==> config.mk <==
export PLATFORM = asap7
export DESIGN_NAME = uart_rx_word_packer
export DESIGN_NICKNAME = d
export VERILOG_FILES = /design/src/rtl/uart_rx_word_packer.sv
export SDC_FILE = /design/constraint.sdc
export NUM_CORES = 1
export LEC_CHECK = 0
export ABC_CLOCK_PERIOD_IN_PS = 740
export BUFFER_PORTS_ARGS = -buffer_cell BUFx2_ASAP7_75t_R
export CELL_PAD_IN_SITES_DETAIL_PLACEMENT = 0
export CELL_PAD_IN_SITES_GLOBAL_PLACEMENT = 1
export CORE_UTILIZATION = 53
export CORNER = BC
export DETAILED_ROUTE_END_ITERATION = 8
export PLACE_DENSITY_LB_ADDON = 0.1
export RECOVER_POWER = 50
export SLEW_MARGIN = 20
export SYNTH_ARGS = -nofsm -noshare
export SYNTH_HDL_FRONTEND = slang
export SYNTH_SLANG_ARGS = --single-unit
==> constraint.sdc <==
# times in ps, capacitances in fF
create_clock -name in_clk -period 740 [get_ports in_clk]
set_clock_uncertainty 20 [all_clocks]
set_input_delay 185 -clock in_clk [delete_from_list [all_inputs] [get_ports in_clk]]
set_output_delay 185 -clock in_clk [all_outputs]
set_load 0.5 [all_outputs]
==> src/rtl/uart_rx_word_packer.sv <==
// -----------------------------------------------------------------------------
// uart_rx_word_packer
//
// Receives UART bytes on an asynchronous serial line and packs WORD_BYTES
// consecutive bytes, LSB-byte first, into one word. The word is presented to
// the consumer over a valid/ready handshake. Framing errors, overruns and
// stale partial words (inter-byte timeout) are detected.
//
// Build option:
//   UART_RX_PARITY_EN  when defined the frame is 8E1 and a PARITY state
//                      samples the parity bit. Bad parity pulses
//                      out_parity_err and drops the byte. When undefined the
//                      frame is 8N1 and out_parity_err is tied to 0.
//
// Parameters:
//   CLKS_PER_BIT  clock cycles per UART bit
//   WORD_BYTES    bytes per output word
//   TIMEOUT_BITS  idle bit periods before a partial word is dropped (0 = off)
//
// Ports:
//   in_clk          system clock
//   in_reset        asynchronous active-high reset
//   rx_serial       asynchronous UART line, idles high
//   in_ready        consumer accepts out_data this cycle
//   out_data        packed word, byte k in bits [8k+7:8k]
//   out_valid       out_data holds an unconsumed word
//   out_frame_err   one-cycle pulse: stop bit sampled low
//   out_parity_err  one-cycle pulse: parity mismatch (parity build only)
//   out_overrun     one-cycle pulse: completed word dropped
//   out_busy        receiving a frame or holding a partial word
// -----------------------------------------------------------------------------
module uart_rx_word_packer #(
  parameter int CLKS_PER_BIT = 640,
  parameter int WORD_BYTES   = 3,
  parameter int TIMEOUT_BITS = 32
) (
  input  logic                    in_clk,
  input  logic                    in_reset,
  input  logic                    rx_serial,
  input  logic                    in_ready,
  output logic [WORD_BYTES*8-1:0] out_data,
  output logic                    out_valid,
  output logic                    out_frame_err,
  output logic                    out_parity_err,
  output logic                    out_overrun,
  output logic                    out_busy
);

  localparam int CNT_W    = (CLKS_PER_BIT > 2) ? $clog2(CLKS_PER_BIT) : 1;
  localparam int IDX_W    = (WORD_BYTES > 1) ? $clog2(WORD_BYTES) : 1;
  localparam int HALF_BIT = CLKS_PER_BIT / 2;

  localparam logic [CNT_W-1:0] FULL_LAST = CNT_W'(CLKS_PER_BIT - 1);
  localparam logic [CNT_W-1:0] HALF_LAST = CNT_W'(HALF_BIT - 1);
  localparam logic [IDX_W-1:0] IDX_LAST  = IDX_W'(WORD_BYTES - 1);

  localparam logic [2:0] ST_IDLE   = 3'd0;
  localparam logic [2:0] ST_START  = 3'd1;
  localparam logic [2:0] ST_DATA   = 3'd2;
  localparam logic [2:0] ST_PARITY = 3'd3;
  localparam logic [2:0] ST_STOP   = 3'd4;
  localparam logic [2:0] ST_BREAK  = 3'd5;

  // ---------------------------------------------------------------------------
  // Two-flop synchroniser; both flops reset to the idle (high) line level so
  // that leaving reset never looks like a start bit.
  // ---------------------------------------------------------------------------
  logic rx_meta;
  logic rx_s;

  always_ff @(posedge in_clk or posedge in_reset) begin
    if (in_reset) begin
      rx_meta <= 1'b1;
      rx_s    <= 1'b1;
    end else begin
      rx_meta <= rx_serial;
      rx_s    <= rx_meta;
    end
  end

  // ---------------------------------------------------------------------------
  // Frame receiver
  // ---------------------------------------------------------------------------
  logic [2:0]       state;
  logic [CNT_W-1:0] clk_cnt;
  logic [2:0]       bit_cnt;
  logic [7:0]       shift_reg;
  logic             byte_ok;     // accepted byte waiting to be packed
  logic             start_det;
`ifdef UART_RX_PARITY_EN
  logic             parity_bit;
  logic             parity_err;
`endif

  assign start_det = (state == ST_IDLE) && !rx_s;

  always_ff @(posedge in_clk or posedge in_reset) begin
    if (in_reset) begin
      state         <= ST_IDLE;
      clk_cnt       <= '0;
      bit_cnt       <= '0;
      shift_reg     <= '0;
      byte_ok       <= 1'b0;
      out_frame_err <= 1'b0;
`ifdef UART_RX_PARITY_EN
      parity_bit    <= 1'b0;
      parity_err    <= 1'b0;
`endif
    end else begin
      byte_ok       <= 1'b0;
      out_frame_err <= 1'b0;
`ifdef UART_RX_PARITY_EN
      parity_err    <= 1'b0;
`endif
      case (state)
        ST_IDLE: begin
          if (!rx_s) begin
            state   <= ST_START;
            clk_cnt <= '0;
            bit_cnt <= '0;
          end
        end

        // Re-check the line in the middle of the start bit so that short
        // glitches are rejected silently.
        ST_START: begin
          if (clk_cnt == HALF_LAST) begin
            clk_cnt <= '0;
            state   <= rx_s ? ST_IDLE : ST_DATA;
          end else begin
            clk_cnt <= clk_cnt + 1'b1;
          end
        end

        // Sampling point is now mid-bit; each full period lands mid-bit again.
        ST_DATA: begin
          if (clk_cnt == FULL_LAST) begin
            clk_cnt   <= '0;
            shift_reg <= {rx_s, shift_reg[7:1]};
            if (bit_cnt == 3'd7) begin
`ifdef UART_RX_PARITY_EN
              state <= ST_PARITY;
`else
              state <= ST_STOP;
`endif
            end else begin
              bit_cnt <= bit_cnt + 1'b1;
            end
          end else begin
            clk_cnt <= clk_cnt + 1'b1;
          end
        end

`ifdef UART_RX_PARITY_EN
        ST_PARITY: begin
          if (clk_cnt == FULL_LAST) begin
            clk_cnt    <= '0;
            parity_bit <= rx_s;
            state      <= ST_STOP;
          end else begin
            clk_cnt <= clk_cnt + 1'b1;
          end
        end
`endif

        ST_STOP: begin
          if (clk_cnt == FULL_LAST) begin
            clk_cnt <= '0;
            if (rx_s) begin
              state <= ST_IDLE;
`ifdef UART_RX_PARITY_EN
              // Even parity: data bits plus parity bit must XOR to zero.
              if (^{shift_reg, parity_bit}) begin
                parity_err <= 1'b1;
              end else begin
                byte_ok <= 1'b1;
              end
`else
              byte_ok <= 1'b1;
`endif
            end else begin
              // A framing error wins over a parity error.
              out_frame_err <= 1'b1;
              state         <= ST_BREAK;
            end
          end else begin
            clk_cnt <= clk_cnt + 1'b1;
          end
        end

        // Line held low past the stop bit: wait for it to return to idle.
        ST_BREAK: begin
          if (rx_s) begin
            state <= ST_IDLE;
          end
        end

        default: state <= ST_IDLE;
      endcase
    end
  end

`ifdef UART_RX_PARITY_EN
  assign out_parity_err = parity_err;
`else
  assign out_parity_err = 1'b0;
`endif

  // ---------------------------------------------------------------------------
  // Word packing
  // ---------------------------------------------------------------------------
  logic [IDX_W-1:0]        byte_idx;
  logic [WORD_BYTES*8-1:0] partial_word;
  logic [WORD_BYTES*8-1:0] word_next;
  logic                    last_slot;
  logic                    transfer;
  logic                    can_load;
  logic                    timeout_hit;

  // word_next is the partial word with the incoming byte placed in its slot;
  // on the last slot it is the complete word.
  genvar gi;
  generate
    for (gi = 0; gi < WORD_BYTES; gi++) begin : g_lane
      assign word_next[gi*8 +: 8] = (byte_idx == IDX_W'(gi)) ? shift_reg
                                                             : partial_word[gi*8 +: 8];
    end
  endgenerate

  assign last_slot = (byte_idx == IDX_LAST);
  assign transfer  = out_valid && in_ready;
  assign can_load  = !out_valid || in_ready;

  always_ff @(posedge in_clk or posedge in_reset) begin
    if (in_reset) begin
      byte_idx     <= '0;
      partial_word <= '0;
      out_data     <= '0;
      out_valid    <= 1'b0;
      out_overrun  <= 1'b0;
    end else begin
      out_overrun <= 1'b0;
      if (transfer) begin
        out_valid <= 1'b0;
      end
      if (byte_ok) begin
        partial_word <= word_next;
        if (last_slot) begin
          byte_idx <= '0;
          // A word may load into a register being emptied on this same edge.
          if (can_load) begin
            out_data  <= word_next;
            out_valid <= 1'b1;
          end else begin
            out_overrun <= 1'b1;
          end
        end else begin
          byte_idx <= byte_idx + IDX_W'(1);
        end
      end else if (timeout_hit) begin
        byte_idx <= '0;
      end
    end
  end

  // ---------------------------------------------------------------------------
  // Inter-byte timeout: counts idle cycles while a partial word is held and
  // silently drops it once the limit is reached.
  // ---------------------------------------------------------------------------
  generate
    if (TIMEOUT_BITS != 0) begin : g_timeout
      localparam int TO_LIMIT = TIMEOUT_BITS * CLKS_PER_BIT;
      localparam int TO_W     = (TO_LIMIT > 1) ? $clog2(TO_LIMIT + 1) : 1;
      localparam logic [TO_W-1:0] TO_LAST = TO_W'(TO_LIMIT - 1);

      logic [TO_W-1:0] to_cnt;
      logic            to_run;

      assign to_run      = (state == ST_IDLE) && (byte_idx != '0) && !start_det;
      assign timeout_hit = to_run && (to_cnt == TO_LAST);

      always_ff @(posedge in_clk or posedge in_reset) begin
        if (in_reset) begin
          to_cnt <= '0;
        end else if (start_det || byte_idx == '0 || timeout_hit) begin
          to_cnt <= '0;
        end else if (to_run) begin
          to_cnt <= to_cnt + 1'b1;
        end
      end
    end else begin : g_no_timeout
      assign timeout_hit = 1'b0;
    end
  endgenerate

  assign out_busy = (state != ST_IDLE) || (byte_idx != '0) || byte_ok;

endmodule

* After elaboration in Yosys (flattened, before gate mapping)
Cells that the tools add are included.
** Word-level totals
- Flip-flop bits (word level) :: 95
- Input bits :: 4
- Output and inout port bits :: 29
- Word-level logic and storage cells :: 100
** Operators by class
- Add/sub/neg operators :: 4
- Eq/ne operators :: 17
- Mux-type cells :: 38
- Reduce and logical (&&, ||, !) cells :: 27
** Operator list (count)
- $mux W10 :: 3
- $mux W15 :: 2
- $mux W3 :: 10
- $pmux W10 S3 :: 1
- $mux W8 :: 3
- $add A15 B1 Y15 const B :: 1
- $eq A15 B15 Y1 const B :: 1
- $pmux W3 S5 :: 1
- $ne A2 B2 Y1 const B :: 7
- $mux W1 :: 13
- $add A10 B1 Y10 const B :: 1
- $eq A10 B10 Y1 const B :: 1
- $eq A10 B9 Y1 const B :: 1
- $eq A3 B3 Y1 const B :: 3
- $mux W2 :: 4
- $reduce_bool A2 Y1 :: 4
- $pmux W3 S2 :: 1
- $reduce_and A6 Y1 :: 1
- $reduce_bool A3 Y1 :: 2
- $logic_and A1 B1 Y1 :: 5
- $logic_or A1 B1 Y1 :: 5
- $reduce_and A2 Y1 :: 2
- $reduce_and A4 Y1 :: 1
- $add A3 B1 Y3 const B :: 1
- 10 further kinds :: 12

* Depth between registers and ports, before layout
Gate-level depths: netlist of the first run.
- Depth after elaboration :: 7
- Gate-level depth with buffers :: 8
- Depth with buffers taken out :: 5

* Least setup slack after synthesis of the first run
Ideal clock, no wire load.
- Kind :: register to output
- Start :: register byte_idx[1]
- End :: output out_busy
- Data arrival time :: 124.4 ps
- Path slack :: 410.6 ps
- Cell stages (with the launch flop) :: 5
- Cells stage by stage :: DFFASRHQNx1 -> BUFx2 -> BUFx2 -> AND4x1 -> INVx1
** On the way
- Cells in the longest elaborated chain, start to end :: 3
** Ends and longest elaborated chain
- from (decl) :: RTL line 212 : logic [IDX_W-1:0] byte_idx;
- from (signal assigned) :: RTL line 258 : byte_idx <= byte_idx + IDX_W'(1);
- $reduce_bool A2 Y1 :: RTL line 296 : assign out_busy = (state != ST_IDLE) || (byte_idx != '0) || byte_ok;
- $logic_or A1 B1 Y1 (2 in series) :: RTL line 296
- to (decl) :: RTL line 46 : output logic out_busy
Every way passes these cells.

* Final worst setup path of the first run
- Start :: register byte_ok
- End :: output out_busy
** On the way
- Cells in the longest elaborated chain, start to end :: 1
** Ends and longest elaborated chain
- from (decl) :: RTL line 88 : logic byte_ok;
- from (signal assigned) :: RTL line 103 : byte_ok <= 1'b0;
- from (signal assigned) :: RTL line 110 : byte_ok <= 1'b0;
- from (signal assigned) :: RTL line 179 : byte_ok <= 1'b1;
- $logic_or A1 B1 Y1 :: RTL line 296
Every way passes these cells.

==> metrics.txt, run 1 <==
result of the run completed; GR peak layer M2; CTS Buf Count 9; largest net degree at the start of global routing 64; number of buffers inserted for hold repair after clock tree synthesis 0; Static Leak approximately 0.034 uW; family with the most delay on the worst path flip-flops; DP HPWL 764 um; clk buf depth 2; floorplan die height 13.0 um; Max stage delay cell, worst path DFFASRHQNx1_ASAP7_75t_R; category of the worst setup path capture point output port; type of the most critical hold path reg2reg; register with the highest flop count out_data; critical path type reg2out; number of global-route vias before repair ~3900; M2 track utilization from global routing 0.177; RSZ-0062 raised after global routing false; total global-route track usage 0.0808; data required time at the worst endpoint 535 ps; final-stage net count 539; CTS tree built; critical-path cell list AND4x1 > INVx1 > BUFx2; first-pass GRT wire length 1790 um; M3 GRT Util 0.172; number of violations reported at the end of detailed-routing iteration 0 107; starting density of the core 0.545; placeable core region 118 sq um; fraction of final layout cells with drive strength greater than 1 0.232; Area contributors post-synth DFFASRHQNx1_ASAP7_75t_R (51%), AND2x2_ASAP7_75t_R (5.3%), AOI21x1_ASAP7_75t_R (4.5%), OAI21x1_ASAP7_75t_R (4.5%), INVx1_ASAP7_75t_R (3.9%); predominant post-synthesis flop cell DFFASRHQNx1_ASAP7_75t_R; die extent in x 13.0 um; count of antenna diodes in the layout 0; sum of routed wire length over all layers 1060 um; largest vdd supply drop 0.00171 V; yosys warns 1; count of instances resized after the clock tree is built 0; Synth Area per Inst about 0.15 sq um; remaining global-route overflow 0; routed wirelength normalized by instance count 1.72 um; Async SR Flop Fraction 1.00; Bufs and invs on worst path 2; Cell Pwr Density 3250 mW/mm^2; Crit Path Max Fanout 23; clock network latency to the later pin of the worst-skew pair 48 ps; maximum operating frequency 2.45 GHz; post-synth top area share 0.511; cell chosen for the clock root BUFx4_ASAP7_75t_R; post-synth top area cell DFFASRHQNx1_ASAP7_75t_R; Total Power Consumption 235 uW; via count of the routed design a little over 4000; number of instances in the synthesized netlist 430; most frequent cell after synthesis DFFASRHQNx1_ASAP7_75t_R; post-synth cell types 41; most used standard cells in the synthesized netlist DFFASRHQNx1_ASAP7_75t_R (87), INVx1_ASAP7_75t_R (57), AND2x2_ASAP7_75t_R (39); number of maximum-capacitance violations 0; setup violators final 0; Post-Syn Area 64.6 sq um; post-synthesis register bit count 87; DRC errors left 0; share of the clock period used by the worst path after layout 0.552; I/O pin total 33; slew margin rel. 0.293; DRT antenna net count 0; number of endpoints with negative hold slack in the final report 0; data arrival time at the worst-slack endpoint 203 ps; sequential-to-total area share from yosys stat 0.511; Slowest Stage Delay on Critical Path 89 ps; iteration count of the initial detailed-routing pass 2; overall die area 170 sq um; slew of the pin with the lowest slew margin 226 ps; routability cong. between 0.5 and 0.6; PortBufs 31; Largest regs out_data x24, partial_word x16, g_timeout.to_cnt x15; clock sinks a little under 90; clock transition at the registers of the reported paths 18 ps; Area Overhead vs Synth 12.2%; type of origin of the critical path flop; max FFs per register 24; total negative slack 0 ps; number of cell rows 40; via density per instance 6.66; post-CTS setup-driven buffer insertion count 0; pins over their slew limit 0; post-route minimum period 408 ps; M4 Use GR 0.0174; CTS H-Tree Depth 3
## logic make-up after synthesis
group                    count (synthesis)  share of synthesized area
other                                    2                    0.00136
buffers and inverters                   82                     0.0689
AND/OR/NAND/NOR                        155                      0.234
XOR/XNOR                                 5                     0.0124
AO/OA/AOI/OAI                           98                      0.170
flip-flops                              87                      0.511
adder cells (fa/ha/maj)                  1                    0.00203
## metrics by stage
stage          std cells  utilization  worst slack [ps]  hold slack [ps]  area (sq um)
3_5_place_dp         604        0.601               308             12.1          71.1
4_1_cts              619        0.614               327             10.3          72.7
3_3_place_gp         604        0.601               312             10.9          71.1
6_report             619        0.612               332             10.1          72.4
5_1_grt              619        0.612               325             11.2          72.4
2_1_floorplan        516            -               306             10.8          68.3
## layer usage
metal	vias up	wire length (um)
M4	28	66
M7	-	0
M6	0	0
M2	2340	408
M5	0	29
M1	1589	-
M3	164	557
## where the power goes
group / switching [uW] / total (uW) / internal (uW)
sequential: 2.08 / 117 / 115
clock: 58.8 / 104 / 45.0
combinational: 10.1 / 14.5 / 4.43
total: 71.0 / 235 / 164
## layout by cell type, fill, tap and decap left out, types with 3 or more instances in the layout
master / instances
XOR2x2_ASAP7_75t_R: 4
NAND2x1_ASAP7_75t_R: 18
AND4x1_ASAP7_75t_R: 9
AND5x1_ASAP7_75t_R: 3
AND3x1_ASAP7_75t_R: 15
OA21x2_ASAP7_75t_R: 16
NOR3x1_ASAP7_75t_R: 3
TIEHIx1_ASAP7_75t_R: 87
AO32x1_ASAP7_75t_R: 4
INVx1_ASAP7_75t_R: 57
BUFx4_ASAP7_75t_R: 9
OR4x1_ASAP7_75t_R: 13
BUFx2_ASAP7_75t_R: 33
NOR2x1_ASAP7_75t_R: 11
OR5x1_ASAP7_75t_R: 17
AND2x2_ASAP7_75t_R: 39
DFFASRHQNx1_ASAP7_75t_R: 87
INVx3_ASAP7_75t_R: 3
OR2x2_ASAP7_75t_R: 7
OAI21x1_ASAP7_75t_R: 25
OR3x1_ASAP7_75t_R: 15
AO21x1_ASAP7_75t_R: 17
AOI21x1_ASAP7_75t_R: 25
## worst paths after layout
path | start | end | slack, ps | cells past startpoint
worst max-delay path | byte_ok | out_busy | 332 | 3
worst min-delay path | rx_meta | rx_s | 10 | 1
worst max register to register | byte_ok | out_data[21] | 442 | 3
worst min register to register | rx_meta | rx_s | 10 | 1
max in group asynchronous | in_reset | shift_reg[6] | 395 | 3
min in group asynchronous | in_reset | g_timeout.to_cnt[4] | 156 | 2
## layout make-up
| cell class | instances | area [sq um] |
|---|---|---|
| fill | 659 | 46.0 |
| sequential | 87 | 33.0 |
| multi-input combinational | 259 | 26.8 |
| tie | 88 | 3.85 |
| inverter | 58 | 2.55 |
| timing repair buffer | 32 | 2.33 |
| tap | 80 | 2.33 |
| clock buffer | 12 | 1.34 |
| clock inverter | 3 | 0.219 |
No activity file was read; power rests on OpenSTA's default activity.
==> run 2: changes to the inputs <==
--- a/config.mk
+++ b/config.mk
@@ -5,11 +5,11 @@
 export SDC_FILE = /design/constraint.sdc
 export NUM_CORES = 1
 export LEC_CHECK = 0
-export ABC_CLOCK_PERIOD_IN_PS = 740
+export ABC_CLOCK_PERIOD_IN_PS = 350
 export BUFFER_PORTS_ARGS = -buffer_cell BUFx2_ASAP7_75t_R
 export CELL_PAD_IN_SITES_DETAIL_PLACEMENT = 0
 export CELL_PAD_IN_SITES_GLOBAL_PLACEMENT = 1
-export CORE_UTILIZATION = 53
+export CORE_UTILIZATION = 45
 export CORNER = BC
 export DETAILED_ROUTE_END_ITERATION = 8
 export PLACE_DENSITY_LB_ADDON = 0.1
==> constraint.sdc (replaced) <==
# times in ps, capacitances in fF
create_clock -name in_clk -period 350 [get_ports in_clk]
set_clock_uncertainty 20 [all_clocks]
set_input_delay 87.5 -clock in_clk [delete_from_list [all_inputs] [get_ports in_clk]]
set_output_delay 87.5 -clock in_clk [all_outputs]
set_load 0.5 [all_outputs]
==> metrics.txt, run 2 (synthesized netlist as in run 1, its figures left out) <==
result of the run completed; iteration count of the initial detailed-routing pass 2 (unchanged); register with the highest flop count out_data; share of the clock period used by the worst path after layout 0.897; routability cong. 0.516 (+1.9%); cell chosen for the clock root BUFx4_ASAP7_75t_R; Area Overhead vs Synth 14.1%; first-pass GRT wire length 1800 um (+0.61%); critical path type reg2out; number of cell rows 44 (+10%); via count of the routed design 4136 (+0.36%); slew of the pin with the lowest slew margin 206 ps (-19.8 ps); post-route minimum period 314 ps; worst hold path startpoint rx_meta; type of origin of the critical path flop; Reg2Reg Depth 6 (+3); slew margin rel. 0.355 (+0.0619); count of antenna diodes in the layout 0 (unchanged); setup violators final 0 (unchanged); end of the worst register-to-register path out_data[23]; clock sinks 87 (unchanged); pins over their slew limit 0 (unchanged); DP HPWL 783 um (+2.5%); category of the worst setup path capture point output port; maximum operating frequency approximately 3.2 GHz; total global-route track usage 0.0720 (-0.00879); floorplan die height 14.0 um (+7.2%); largest net degree at the start of global routing 33 (-48%); clock transition at the registers of the reported paths 20 ps (+2 ps); die extent in x 14.0 um (+7.2%); fraction of final layout cells with drive strength greater than 1 0.249 (+0.0172); RSZ-0062 raised after global routing false; hold endpoint rx_s; I/O pin total 33 (unchanged); Reg2Reg Setup Slack 97 ps (-345 ps); Cell Pwr Density 7140 mW/mm^2 (+120%); remaining global-route overflow 0 (unchanged); type of the most critical hold path reg2reg; largest vdd supply drop 0.00190 V (+11%); worst hold slack after final layout 11.6 ps (+1.54 ps); number of endpoints with negative hold slack in the final report 0 (unchanged); placeable core region 142 sq um (+20%); post-CTS setup-driven buffer insertion count 0 (unchanged); sum of routed wire length over all layers 1080 um (+1.8%); CTS Buf Count 9 (unchanged); PortBufs 31 (unchanged); clk buf depth 2 (unchanged); critical register-to-register path startpoint byte_idx[0]; beginning of the critical path state[0]; overall die area 195 sq um (+15%); commonest cells after routing, fill and taps aside DFFASRHQNx1_ASAP7_75t_R (87), TIEHIx1_ASAP7_75t_R (87), INVx1_ASAP7_75t_R (57), AND2x2_ASAP7_75t_R (39), BUFx2_ASAP7_75t_R (34); final-stage net count 545 (+1.1%); DRT antenna net count 0 (unchanged); total negative slack 0 ps (unchanged); routed wirelength normalized by instance count 1.71 um (-0.62%); CTS H-Tree Depth 3 (unchanged); max FFs per register 24 (unchanged); Hold Crit Depth 1 (unchanged); CTS tree built; count of instances resized after the clock tree is built 0 (unchanged); DRC errors left 0 (unchanged); number of maximum-capacitance violations 0 (unchanged); Largest regs out_data x24, partial_word x16, g_timeout.to_cnt x15; data arrival time at the worst-slack endpoint 206 ps (+3 ps); Final Util 0.520 (-0.0922); number of buffers inserted for hold repair after clock tree synthesis 0 (unchanged); Static Leak 0.0352 uW (+3.9%); number of global-route vias before repair 3788 (-1.7%); number of violations reported at the end of detailed-routing iteration 0 80 (-25%); via density per instance 6.52 (-2.0%); data required time at the worst endpoint 243 ps (-293 ps); clock network latency to the later pin of the worst-skew pair 49 ps (about the same); starting density of the core 0.455 (-0.0900); Crit Path Max Fanout 10 (-57%)
## run 2: changes by cell type in the layout (fill, tap and decap cells not counted), moves of 2 or more
cell / before / now
OR3x2_ASAP7_75t_R: 0 / 2
BUFx8_ASAP7_75t_R: 2 / 0
BUFx12_ASAP7_75t_R: 0 / 2
BUFx3_ASAP7_75t_R: 0 / 4
OR3x1_ASAP7_75t_R: 15 / 13
INVx5_ASAP7_75t_R: 0 / 3
## run 2: routing by layer
metal  share of wire  wire length [um]  GRT usage
M7                 0                 0          0
M4             0.071                77     0.0180
M5             0.026                28     0.0256
M3              0.50               540      0.142
M2              0.40               434      0.167
M6                 0                 0          0
## run 2: metrics by stage
step,area [sq um],setup WS (ps),std cells,power [uW]
finish,73.7,36.2,634,526
global route,73.7,29.3,634,545
CTS,73.7,35.4,634,532
detailed placement,71.9,91.9,618,286
global placement,71.9,93.4,618,286
floorplan,68.3,13.3,516,277
## run 2: how the worst max path moves through the flow
| stage | to | slack [ps] |
|---|---|---|
| after floorplan | rx_meta | 13 |
| after global placement | out_busy | 93 |
| after detailed placement | out_busy | 92 |
| after CTS | out_busy | 35 |
| after global routing | out_busy | 29 |
| final | out_busy | 36 |
## run 2: critical path: stages, from the launching register on
cell                     delay (ps)
DFFASRHQNx1_ASAP7_75t_R          71
AND3x1_ASAP7_75t_R               39
AND4x1_ASAP7_75t_R               26
INVx1_ASAP7_75t_R                 6
BUFx2_ASAP7_75t_R                13
## run 2: final cells by class
cell class	count	area, sq um
timing repair buffer	38	2.83
sequential	87	33.0
fill	786	68.1
inverter	58	2.55
tap	88	2.57
tie	88	3.85
clock inverter	5	0.452
multi-input combinational	259	27.0
clock buffer	11	1.39
## run 2: where the power goes
part / switching [uW] / internal (uW) / total, uW
sequential: 4.25 / 242 / 247
clock: 138 / 110 / 249
combinational: 21.4 / 9.61 / 31.0
